**src/rtl/uart_pkg.sv**
```systemverilog
`timescale 1ns/1ps
// Shared definitions for the CoreUART receive path: state encoding and
// oversampling constants.
package uart_pkg;

  typedef enum logic [2:0] {
    rx_idle,
    rx_start,
    rx_data,
    rx_parity,
    rx_stop
  } rx_state_t;

  localparam int OVERSAMPLE = 16;
  localparam int MID_SAMPLE = 8;

  localparam logic [3:0] LAST_TICK = 4'(OVERSAMPLE - 1);
  localparam logic [3:0] MID_TICK  = 4'(MID_SAMPLE - 1);

  // Index of the final data bit for the selected character width.
  function automatic logic [2:0] last_bit_idx(input logic bit8);
    return bit8 ? 3'd7 : 3'd6;
  endfunction

endpackage

```
**src/rtl/uart_rx_sync.sv**
```systemverilog
`timescale 1ns/1ps
// Two-flop synchronizer for the asynchronous serial input; resets to the
// idle (high) line level so a reset never looks like a start bit.
module uart_rx_sync (
  input  logic clk,
  input  logic reset_n,
  input  logic i_async,
  output logic o_sync
);

  logic r_meta;
  logic r_sync;

  // NOTE: sequential state uses non-blocking assignments so every flop
  // samples the pre-edge value of its neighbours, regardless of statement order.
  always_ff @(posedge clk or negedge reset_n) begin
    if (!reset_n) begin
      r_meta <= 1'b1;
      r_sync <= 1'b1;
    end else begin
      r_meta <= i_async;
      r_sync <= r_meta;
    end
  end

  assign o_sync = r_sync;

endmodule

```
**src/rtl/uart_rx_async.sv**
```systemverilog
`timescale 1ns/1ps
// 16x-oversampling UART receiver with holding-register or FIFO-strobe
// delivery, sticky status flags, and the 1x transmit pacing pulse.
module uart_rx_async
  import uart_pkg::*;
#(
  parameter bit RX_FIFO = 1'b0
) (
  input  logic       clk,
  input  logic       reset_n,
  input  logic       baud_clock,
  input  logic       rx,
  input  logic       bit8,
  input  logic       parity_en,
  input  logic       odd_n_even,
  input  logic       read_rx_byte,
  input  logic       fifo_full,
  output logic [7:0] rx_byte,
  output logic       rxrdy,
  output logic       fifo_write,
  output logic       parity_err,
  output logic       framing_err,
  output logic       overflow,
  output logic       xmit_pulse
);

  logic       w_rx_s;
  rx_state_t  r_state;
  rx_state_t  w_state_nxt;
  logic [3:0] r_sample_cnt;
  logic [2:0] r_bit_cnt;
  logic [7:0] r_shift;
  logic       r_par_err_pend;
  logic       r_done;
  logic       r_stop_bit;
  logic [3:0] r_baud_cnt;
  logic       r_xmit_pulse;

  logic [7:0] r_rx_byte;
  logic       r_rxrdy;
  logic       r_fifo_write_n;
  logic       r_parity_err;
  logic       r_framing_err;
  logic       r_overflow;

  logic       w_tick_end;
  logic       w_start_det;
  logic       w_data_sample;
  logic       w_par_sample;
  logic       w_stop_sample;
  logic       w_ovf_set;

  uart_rx_sync u_sync (
    .clk     (clk),
    .reset_n (reset_n),
    .i_async (rx),
    .o_sync  (w_rx_s)
  );

  // The start state only needs half a bit to reach mid-start; every other
  // state samples once per full bit period.
  assign w_tick_end = (r_state == rx_start) ? (r_sample_cnt == MID_TICK)
                                            : (r_sample_cnt == LAST_TICK);

  always_ff @(posedge clk or negedge reset_n) begin
    if (!reset_n) r_state <= rx_idle;
    else          r_state <= w_state_nxt;
  end

  // NOTE: every signal driven here gets a default first, so no path through
  // the case statement can leave one unassigned and infer a latch.
  always_comb begin
    w_state_nxt   = r_state;
    w_start_det   = 1'b0;
    w_data_sample = 1'b0;
    w_par_sample  = 1'b0;
    w_stop_sample = 1'b0;
    if (baud_clock) begin
      case (r_state)
        rx_idle: begin
          if (!w_rx_s) begin
            w_state_nxt = rx_start;
            w_start_det = 1'b1;
          end
        end
        rx_start: begin
          if (w_tick_end) w_state_nxt = w_rx_s ? rx_idle : rx_data;
        end
        rx_data: begin
          if (w_tick_end) begin
            w_data_sample = 1'b1;
            if (r_bit_cnt == last_bit_idx(bit8))
              w_state_nxt = parity_en ? rx_parity : rx_stop;
          end
        end
        rx_parity: begin
          if (w_tick_end) begin
            w_par_sample = 1'b1;
            w_state_nxt  = rx_stop;
          end
        end
        rx_stop: begin
          if (w_tick_end) begin
            w_stop_sample = 1'b1;
            w_state_nxt   = rx_idle;
          end
        end
        default: w_state_nxt = rx_idle;
      endcase
    end
  end

  always_ff @(posedge clk or negedge reset_n) begin
    if (!reset_n) begin
      r_sample_cnt <= 4'd0;
    end else if (baud_clock) begin
      if (r_state == rx_idle || w_tick_end) r_sample_cnt <= 4'd0;
      else                                  r_sample_cnt <= r_sample_cnt + 4'd1;
    end
  end

  // Character assembly; the shift register is cleared per character so the
  // unused MSB reads 0 in 7-bit mode and drops out of the parity XOR.
  always_ff @(posedge clk or negedge reset_n) begin
    if (!reset_n) begin
      r_shift        <= 8'h00;
      r_bit_cnt      <= 3'd0;
      r_par_err_pend <= 1'b0;
      r_done         <= 1'b0;
      r_stop_bit     <= 1'b1;
    end else begin
      if (w_start_det) begin
        r_shift        <= 8'h00;
        r_bit_cnt      <= 3'd0;
        r_par_err_pend <= 1'b0;
      end
      if (w_data_sample) begin
        r_shift[r_bit_cnt] <= w_rx_s;
        r_bit_cnt          <= r_bit_cnt + 3'd1;
      end
      if (w_par_sample) r_par_err_pend <= w_rx_s ^ (^r_shift) ^ odd_n_even;
      if (w_stop_sample) r_stop_bit <= w_rx_s;
      r_done <= w_stop_sample;
    end
  end

  // Holding mode overruns when an unread character is replaced; FIFO mode
  // overruns when the FIFO cannot take the character.
  assign w_ovf_set = r_done && (RX_FIFO ? fifo_full : (r_rxrdy && !read_rx_byte));

  always_ff @(posedge clk or negedge reset_n) begin
    if (!reset_n) begin
      r_rx_byte      <= 8'h00;
      r_rxrdy        <= 1'b0;
      r_fifo_write_n <= 1'b1;
      r_parity_err   <= 1'b0;
      r_framing_err  <= 1'b0;
      r_overflow     <= 1'b0;
    end else begin
      if (r_done) r_rx_byte <= r_shift;

      if (RX_FIFO)           r_rxrdy <= 1'b0;
      else if (r_done)       r_rxrdy <= 1'b1;
      else if (read_rx_byte) r_rxrdy <= 1'b0;

      r_fifo_write_n <= !(RX_FIFO && r_done && !fifo_full);

      if (r_done && r_par_err_pend) r_parity_err <= 1'b1;
      else if (read_rx_byte)        r_parity_err <= 1'b0;

      if (r_done && !r_stop_bit) r_framing_err <= 1'b1;
      else if (read_rx_byte)     r_framing_err <= 1'b0;

      if (w_ovf_set)         r_overflow <= 1'b1;
      else if (read_rx_byte) r_overflow <= 1'b0;
    end
  end

  always_ff @(posedge clk or negedge reset_n) begin
    if (!reset_n) begin
      r_baud_cnt   <= 4'd0;
      r_xmit_pulse <= 1'b0;
    end else begin
      if (baud_clock) r_baud_cnt <= r_baud_cnt + 4'd1;
      r_xmit_pulse <= baud_clock && (r_baud_cnt == LAST_TICK);
    end
  end

  assign rx_byte     = r_rx_byte;
  assign rxrdy       = r_rxrdy;
  assign fifo_write  = r_fifo_write_n;
  assign parity_err  = r_parity_err;
  assign framing_err = r_framing_err;
  assign overflow    = r_overflow;
  assign xmit_pulse  = r_xmit_pulse;

endmodule

```
**config.mk**
```make
export PLATFORM = ihp-sg13g2
export DESIGN_NAME = uart_rx_async
export DESIGN_NICKNAME = d
export VERILOG_FILES = /design/src/rtl/uart_pkg.sv /design/src/rtl/uart_rx_sync.sv /design/src/rtl/uart_rx_async.sv
export SDC_FILE = /design/constraint.sdc
export NUM_CORES = 1
export LEC_CHECK = 0
export ABC_CLOCK_PERIOD_IN_PS = 1300
export BUFFER_PORTS_ARGS = -buffer_cell sg13g2_buf_2
export CORE_AREA = 17 17 97 100
export CTS_BUF_LIST = sg13g2_buf_4 sg13g2_buf_8 sg13g2_buf_16
export CTS_CLUSTER_DIAMETER = 100
export CTS_CLUSTER_SIZE = 6
export DETAILED_ROUTE_END_ITERATION = 16
export DIE_AREA = 0 0 114 117
export PLACE_DENSITY = 0.79
export SYNTH_ARGS = -nofsm -noshare
export SYNTH_HDL_FRONTEND = slang
export SYNTH_SLANG_ARGS = --single-unit
```
**constraint.sdc**
```tcl
create_clock -name clk -period 1.3 [get_ports clk]
set_input_delay 0.26 -clock clk [delete_from_list [all_inputs] [get_ports clk]]
set_output_delay 0.26 -clock clk [all_outputs]
set_load 0.005 [all_outputs]
```
* Word-level counts from Yosys, hierarchy flattened *
Cells that the tools add are included.
Widths: inputs -> output; s select.

word-level totals
  word-level logic and storage cells = 91
  bits of input ports = 9
  bits in registers = 40

operators by class
  mux-type cells = 36
  reduce and logical (&&, ||, !) cells = 18
  magnitude comparators = 2
  $add $sub $neg = 3
  eq/ne operators = 14
  bitwise logic cells = 2

operators with widths
  cell                 number
  $mux 3               9
  $mux 1               20
  $mux 8               2
  $pmux 3 s5           1
  $ne 2x2->1 const B   6
  $reduce_bool 2->1    6
  $add 4x1->4 const B  2
  $bwmux 8             1
  $eq 4x4->1 const B   2
  $reduce_xor 8->1     1
  $reduce_and 7->1     1
  $eq 3x2->1 const B   2
  $logic_and 1x1->1    6
  $eq 4x3->1 const B   1
  $lt 3x4->1 const B   1
  $mux 4               1
  $add 3x1->3 const B  1
  $demux 1 s3          1
  $eq 3x1->1 const B   1
  $eq 3x3->1           1
  $eq 3x3->1 const B   1
  $ge 3x1->1 const B   1
  $logic_not 3->1      1
  $logic_not 1->1      2
  other kinds (3)      4

* Depth between registers and ports, before layout *
Gate-level depths: netlist of run 1.

  depth in word-level cells = 6
  mapped depth = 7
  gate-level depth less buffers = 5

* Modules after synthesis *
A second synthesis of run 1 with hierarchy kept.

unflattened totals
  cells, all modules = 186
  area total of the unflattened synthesis = 3559.7 um2

modules (own cells, without submodules)
  module         seq. area each (um2)  area an instance (um2)  times used  cells an instance
  uart_rx_async  1861.6                3447.2                  1           182
  uart_rx_sync   98.0                  112.5                   1           4

* Worst setup path before layout of run 1 *
Ideal clock, no wire load.

  kind = input to register
  start = in baud_clock
  end = reg r_shift[4]
  arrival time = 1004 ps
  cell stages on the path = 5
  required time = 1185 ps
  path buffers = 0
  setup time = 115 ps
  setup slack = 181 ps
  path through = nand4_1 > nor4_2 > nand3_1 > mux2_1 > inv_2

on the way
  word-level cells in the longest chain between the ends = 4

ends and longest elaborated chain
  what                           line                  RTL
  start, declared                uart_rx_async.sv:11   input logic baud_clock,
  $mux 1                         uart_rx_async.sv:78   if (baud_clock) begin
  $mux 8                         uart_rx_async.sv:132  if (w_start_det) begin
  $bwmux 8                       uart_rx_async.sv:138  r_shift[r_bit_cnt] <= w_rx_s;
  $mux 8 *                       uart_rx_async.sv:137  if (w_data_sample) begin
  end signal, assigned by index  uart_rx_async.sv:138
  end, declared                  uart_rx_async.sv:32   logic [7:0] r_shift;

Mark *: on every way between the ends. The rest lies on a longest branch, timed or not.
A chain may end at the register's enable or synchronous reset.

* Worst setup path in the final report of run 1 *
  start = reg r_sample_cnt[1]
  end = reg r_shift[4]

on the way
  word-level cells in the longest chain between the ends = 6

ends and longest elaborated chain
  what                                             line                                      RTL
  start, declared                                  uart_rx_async.sv:30                       logic [3:0] r_sample_cnt;
  start signal, assigned                           uart_rx_async.sv:118                      else r_sample_cnt <= r_sample_cnt + 4'd1;
  $eq 4x4->1 / $eq 4x3->1 (equally long branches)  uart_rx_async.sv:63, uart_rx_async.sv:62
  $mux 1 *                                         uart_rx_async.sv:62                       assign w_tick_end = (r_state == rx_start) ? (r_sample_cnt == MID_TICK)
  $mux 1 *                                         uart_rx_async.sv:90                       if (w_tick_end) begin
  $mux 1 *                                         uart_rx_async.sv:79                       case (r_state)
  $mux 1 *                                         uart_rx_async.sv:78
  $mux 8 *                                         uart_rx_async.sv:137

Marked as above.

==> key figures, run 1 <==
Job
  – Max cap viols: 0

Power and ir drop
  – Sw frac: 20.5%
  – Pwr/cell area: 758 nW/um^2
  – Logic gate share of total power: 15.7%
  – P_int: 2.35 mW
  – Sw power: 0.605 mW
  – Leakage power total: 173 nW
  – Pwr Total: 2.96 mW
  – Reg power frac: 66.8%
  – VDD IR max: 6.03 mV
  – Clock share of power: 17.6%

Synth
  – Mapped Nets: 196
  – Gate count of the mapped netlist: 187
  – Sequential area share after synthesis: 55.1%
  – Yosys top cell by area: dfrbpq_1
  – Top FF cell, synth: dfrbpq_1
  – Post-synthesis xor/xnor area fraction: 6.13%
  – Post-synthesis compound-gate area fraction: 8.62%
  – Library cells used by synthesis: 30
  – Commonest cells in the netlist: dfrbpq_1 (40), mux2_1 (16), o21ai_1 (16)
  – Mux share of post-synthesis cell area: 8.17%
  – Main combinational cell family by area after synthesis: simple AND/OR/NAND/NOR gates
  – Simple-gate share of the synthesized area: 16.0%
  – Synth Register Bits: 40
  – Syn Area/Cell: 19.0 um^2
  – Dominant cells by area after synthesis: dfrbpq_1 (55%), mux2_1 (8.2%), xnor2_1 (4.9%), o21ai_1 (4.1%), nand2_1 (3.1%)
  – Synthesized cell area: 3550 um^2
  – Most instantiated library cell after synthesis: dfrbpq_1
  – Yosys warns: 1
  – Top cell type's share of synthesized area: 55.1%

STA
  – Crit share post-route: 93.0%
  – RSZ-0062 raised after global routing: no
  – Setup TNS: 0 ps
  – Final Skew: 8.19 ps
  – Worst-Margin Slew: 256 ps
  – Minimum clock period after layout: 1210 ps
  – Final number of max-transition violations: 0
  – Count of final hold-check violations: 0
  – Fmax: 0.827 GHz
  – Max-fanout violation count: 0
  – Final setup vio count: 0
  – Slew headroom: 89.8%

Critical path
  – Worst setup SP type: flop
  – CP max stage delay: 280 ps
  – Worst Path Buf+Inv: 1
  – R2R Path End: r_shift[4]
  – Crit Path Class: reg2reg
  – Worst path top cell family by delay: simple AND/OR/NAND/NOR gates
  – Worst Path Max Fanout: 6
  – Worst-path cell chain: nand4_1 -> nor4_2 -> nand3_1 -> mux2_1 -> inv_2
  – Worst Path Arrival: 1320 ps
  – CP required: 1410 ps
  – CP max stage cell: nor4_2
  – FF-to-FF setup slack: 90 ps
  – Worst setup EP type: flop
  – Reg2reg path depth: 5
  – RR Startpoint: r_sample_cnt[1]

Clock network
  – TritonCTS Sinks: 40
  – CTS tree: built
  – Htree depth: 3
  – CTS resizes: 0
  – CTS Buffer Depth: 2
  – Clk slew on worst S/H paths: 50 ps
  – Num CTS Buffers: 9
  – Post-CTS setup buffer count: 0
  – CTS root buf: buf_4
  – Worst-Skew Late Latency: 220 ps
  – Hold-fix buffer count after cts: 0

Placement
  – DP HPWL: 3960 um
  – Routability cong.: 0.455
  – Port-buffer cells: 20

Global route
  – First-pass GRT wire length: 8290 um
  – Antenna violations before repair: 0
  – Largest net degree at the start of global routing: 9
  – GRT Total Usage: 5.57%
  – Vias in the first global route: 1395
  – Gr ovfl total: 0

Layout
  – ANT cells: 0
  – Filler cells: 315
  – Share of cells above drive strength 1: 14.8%
  – Final net count: 240
  – Layout area overhead: 9.75%

Route
  – DRT iter0 DRCs: 47
  – Wire per inst: 22.4 um
  – DR pass1 iterations: 4
  – Antenna Nets Post-Route: 0
  – Drt drc: 0
  – Vias: 1351
  – Total Wirelength: 5130 um
  – Vias/cell: 5.90

Hold path
  – Hold crit path type: in2reg
  – Hold depth: 2
  – Hold Crit Endpoint: u_sync.r_meta
  – Worst hold start: rx

Floorplanning
  – # Taps: 0
  – Die height: 117 um
  – Site row count: 21
  – Num ports: 23
  – CORE AREA: 6330 um^2
  – DIE AREA: 13300 um^2
  – Die X: 114 um
  – Starting Density: 56.2%

Run status
  – Status: finished, final reports clean
cells by family (layout without fill, tap and decap cells):
logic type | Yosys count | after routing
and+or+nand+nor | 61 | 61
DFF | 40 | 40
AOI/OAI and AO/OA | 31 | 31
buffers and inverters | 23 | 65
muxes | 16 | 16
xor gates and xnor gates | 15 | 15
other | 1 | 1
power groups by stage:
stage	combinational (mW)	sequential [mW]	clock, mW
6_report	0.463	1.98	0.519
5_1_grt	0.516	1.99	0.574
4_1_cts	0.463	1.98	0.533
3_5_place_dp	0.460	2.00	0
3_3_place_gp	0.450	1.99	0
2_1_floorplan	0.420	1.97	0
how the worst max path moves through the flow:
| stage | startpoint | to | slack [ps] | cells past startpoint |
|---|---|---|---|---|
| final | r_sample_cnt[1] | r_shift[4] | 90 | 5 |
| after global routing | r_sample_cnt[1] | r_shift[7] | 0.06 | 5 |
| after CTS | r_sample_cnt[1] | r_shift[4] | 80 | 5 |
| after detailed placement | baud_clock | r_shift[4] | 8 | 6 |
| after global placement | baud_clock | r_shift[4] | 40 | 6 |
| after floorplan | baud_clock | r_shift[4] | 180 | 5 |
area by class of cell:
| type | instances | area (um^2) | share of cell area, % |
|---|---|---|---|
| flip-flops and latches | 40 | 1960 | 50.2 |
| multi-input cells | 123 | 1380 | 35.5 |
| inverters | 14 | 78.0 | 2.00 |
| repair buffers | 42 | 341 | 8.74 |
| tie cells | 1 | 7.26 | 0.186 |
| clock buffers | 9 | 131 | 3.35 |
through the flow:
| stage | utilization (%) | setup WS (ps) | instances | hold slack (ps) | instance area [um^2] |
|---|---|---|---|---|---|
| after CTS | 61.7 | 81.9 | 229 | 130 | 3900 |
| after global placement | 59.6 | 36.2 | 220 | 184 | 3770 |
| final | 61.7 | 90.8 | 229 | 138 | 3900 |
| after floorplan | - | 181 | 187 | 184 | 3550 |
| after global routing | 61.7 | 0.0649 | 229 | 122 | 3900 |
| after detailed placement | 59.6 | 7.92 | 220 | 186 | 3770 |
worst reg2reg max path, stage delays in order (launching register included):
cell	delay [ps]
dfrbpq_1	240
nand4_1	230
nor4_2	280
nand3_1	160
mux2_1	170
inv_2	30
layer usage:
metal / track usage, % / vias up / routed length [um]
Metal5: 0 / - / 2
Metal4: 0 / 2 / 60
Metal3: 9.03 / 14 / 2220
Metal2: 13.7 / 584 / 2850
Metal1: - / 751 / -
placed cells by master, fill, tap and decap left out, types with 2 or more instances in the layout:
cell type	Yosys	final
dfrbpq_1	40	40
buf_1	3	22
buf_2	2	20
o21ai_1	16	16
mux2_1	16	16
nand2_1	15	15
inv_1	13	13
nand3_1	12	12
xnor2_1	12	12
buf_4	1	9
a21oi_1	7	7
nand2b_1	6	6
nor3_1	6	6
a21o_1	6	6
nor2_1	5	5
nand4_1	4	4
and2_1	3	3
xor2_1	3	3
nor3_2	2	2
nor2b_1	2	2
a22oi_1	2	2
state kept, by name, indices dropped and copies added (netlist names):
register / flops
overflow: 1
r_bit_cnt: 3
parity_err: 1
r_sample_cnt: 4
r_done: 1
r_state: 3
xmit_pulse: 1
r_stop_bit: 1
r_shift: 8
r_baud_cnt: 4
r_par_err_pend: 1
framing_err: 1
rxrdy: 1
rx_byte: 8
u_sync.o_sync: 1
u_sync.r_meta: 1
Power figures use the tool's default switching activity.
==> run 2, diff against run 1 <==
--- a/config.mk
+++ b/config.mk
@@ -14,6 +14,7 @@
 export DETAILED_ROUTE_END_ITERATION = 16
 export DIE_AREA = 0 0 114 117
 export PLACE_DENSITY = 0.79
+export RECOVER_POWER = 50
 export SYNTH_ARGS = -nofsm -noshare
 export SYNTH_HDL_FRONTEND = slang
 export SYNTH_SLANG_ARGS = --single-unit
==> run 2 against run 1 <==
Sequential power hardly changed. Register-to-register slack hardly changed. Flip-flop and latch count stayed put. Utilization is 0.057 points lower. Non-clock buffer count stayed put. Wire length is 0.14% lower. Power hardly changed. First-iteration DRC count is 6.4% higher. Global-route usage stayed put. Clock skew hardly changed. Fmax is 0.38% higher. Critical path type unchanged. Critical endpoint unchanged.
==> key figures, run 2 (synthesized netlist as in run 1, its figures left out) <==
Critical path
  – RR Startpoint: r_sample_cnt[1]
  – FF-to-FF setup slack: 100 ps (about the same)
  – R2R Path End: r_shift[4]
  – Setup crit start: r_sample_cnt[1]
  – CP required: 1410 ps (about the same)
  – Worst setup SP type: flop
  – Reg2reg path depth: 5 (unchanged)
  – Worst setup EP type: flop
  – Worst-path cell chain: nand4_1 -> nor4_2 -> nand3_1 -> mux2_1 -> inv_2
  – CP max stage delay: 280 ps (about the same)
  – Critical Path End: r_shift[4]
  – Worst Path Arrival: 1320 ps (about the same)
  – Crit Path Class: reg2reg
  – Worst Path Max Fanout: 6 (unchanged)
  – CP max stage cell: nor4_2

Clock network
  – CTS tree: built
  – Num CTS Buffers: 9 (unchanged)
  – TritonCTS Sinks: 40 (unchanged)
  – Htree depth: 3 (unchanged)
  – Hold-fix buffer count after cts: 0 (unchanged)
  – Clk slew on worst S/H paths: 50 ps (about the same)
  – Post-CTS setup buffer count: 0 (unchanged)
  – CTS resizes: 0 (unchanged)
  – CTS root buf: buf_4
  – CTS Buffer Depth: 2 (unchanged)
  – Worst-Skew Late Latency: 220 ps (about the same)

STA
  – RSZ-0062 raised after global routing: no
  – Crit share post-route: 92.7% (-0.35 points)
  – Worst-Margin Slew: 256 ps (+0.0863 ps)
  – Count of final hold-check violations: 0 (unchanged)
  – Minimum clock period after layout: 1200 ps (-4.53 ps)
  – Final setup vio count: 0 (unchanged)
  – Final number of max-transition violations: 0 (unchanged)
  – Final Skew: 8.20 ps (+0.00536 ps)
  – Slew headroom: 89.8% (about the same)
  – Setup TNS: 0 ps (unchanged)
  – Max-fanout violation count: 0 (unchanged)
  – Fmax: 0.830 GHz (+0.38%)

Route
  – Vias/cell: 5.90 (about the same)
  – Max layer used: Metal5
  – Metal3 wire len: 2220 um (about the same)
  – DRT iter0 DRCs: 50 (+6.4%)
  – Wire per inst: 22.4 um (-0.14%)
  – DR pass1 iterations: 4 (unchanged)
  – Drt drc: 0 (unchanged)
  – Total Wirelength: 5120 um (-0.14%)
  – Antenna Nets Post-Route: 0 (unchanged)
  – Metal4 WL post-DR: 60 um (unchanged)
  – Metal2 WL: 2840 um (-0.21%)
  – Vias: 1352 (+0.074%)

Power and ir drop
  – Pwr Total: 2.95 mW (about the same)
  – Sw power: 0.604 mW (-0.30%)
  – Clock share of power: 17.5% (about the same)
  – Sw frac: 20.4% (-0.044 points)
  – VDD IR max: 6.48 mV (+7.5%)
  – Logic gate share of total power: 15.7% (about the same)
  – P_int: 2.35 mW (about the same)
  – Leakage power total: 174 nW (+0.15%)
  – Pwr/cell area: 758 nW/um^2 (about the same)
  – Reg power frac: 66.8% (about the same)

Hold path
  – Worst hold start: rx
  – Hold depth: 2 (unchanged)
  – Hold crit path type: in2reg

Placement
  – DP HPWL: 3960 um (unchanged)
  – Port-buffer cells: 20 (unchanged)
  – Routability cong.: 0.455 (unchanged)

Floorplanning
  – Starting Density: 56.2% (unchanged)
  – Num ports: 23 (unchanged)
  – Site row count: 21 (unchanged)
  – DIE AREA: 13300 um^2 (unchanged)
  – CORE AREA: 6330 um^2 (unchanged)
  – Die X: 114 um (unchanged)
  – Die height: 117 um (unchanged)
  – # Taps: 0 (unchanged)

Global route
  – Antenna violations before repair: 0 (unchanged)
  – Vias in the first global route: 1395 (unchanged)
  – First-pass GRT wire length: 8290 um (unchanged)
  – Largest net degree at the start of global routing: 9 (unchanged)
  – GRT Total Usage: 5.57% (unchanged)
  – Gr ovfl total: 0 (unchanged)

Layout
  – Share of cells above drive strength 1: 14.0% (-0.87 points)
  – Util after Layout: 61.6% (about the same)
  – Most common cell after layout, fill and taps aside: dfrbpq_1
  – Final net count: 240 (unchanged)
  – Commonest non-fill, non-tap cells in the layout: dfrbpq_1 (40), buf_1 (24), buf_2 (18)
  – ANT cells: 0 (unchanged)
  – Layout area overhead: 9.65% (about the same)

Run status
  – Status: finished, final reports clean

Job
  – Max cap viols: 0 (unchanged)
[run 2: worst min-delay path by stage]
stage	slack, ps	to
finish	140	u_sync.r_meta
global placement	180	u_sync.o_sync
detailed placement	190	u_sync.o_sync
CTS	130	u_sync.r_meta
global route	120	u_sync.r_meta
floorplan	180	u_sync.o_sync
[run 2: layout make-up]
class                      count  area (um^2)
tie                            1         7.26
clock buffer                   9          131
multi-input combinational    123         1380
inverter                      14         78.0
fill                         315         2430
sequential                    40         1960
timing repair buffer          42          337
[run 2: layer usage]
metal   track usage (%)  vias to the layer above
Metal4                0                        2
Metal3             9.03                       14
Metal5                0                        -
Metal2             13.7                      585
Metal1                -                      751
[run 2: power by group through the flow]
stage / Clock (mW) / Combinational (mW) / Sequential [mW]
final: 0.518 / 0.463 / 1.97
after global routing: 0.574 / 0.516 / 1.99
after CTS: 0.533 / 0.463 / 1.98
after detailed placement: 0 / 0.460 / 2.00
after global placement: 0 / 0.450 / 1.99
after floorplan: 0 / 0.420 / 1.97
[run 2: through the flow]
stage	area [um^2]	hold slack, ps	std cells	setup WS (ps)
after global routing	3900	122	229	0.0649
after CTS	3900	130	229	81.9
after floorplan	3550	184	187	181
final	3900	138	229	95.4
after global placement	3770	184	220	36.2
after detailed placement	3770	186	220	7.92
[run 2: critical path: cells and delay by family (launching register included)]
family / cells / cell delay (ps)
buffers and inverters: 1 / 30
muxes: 1 / 170
and+or+nand+nor: 3 / 670
DFF: 1 / 240
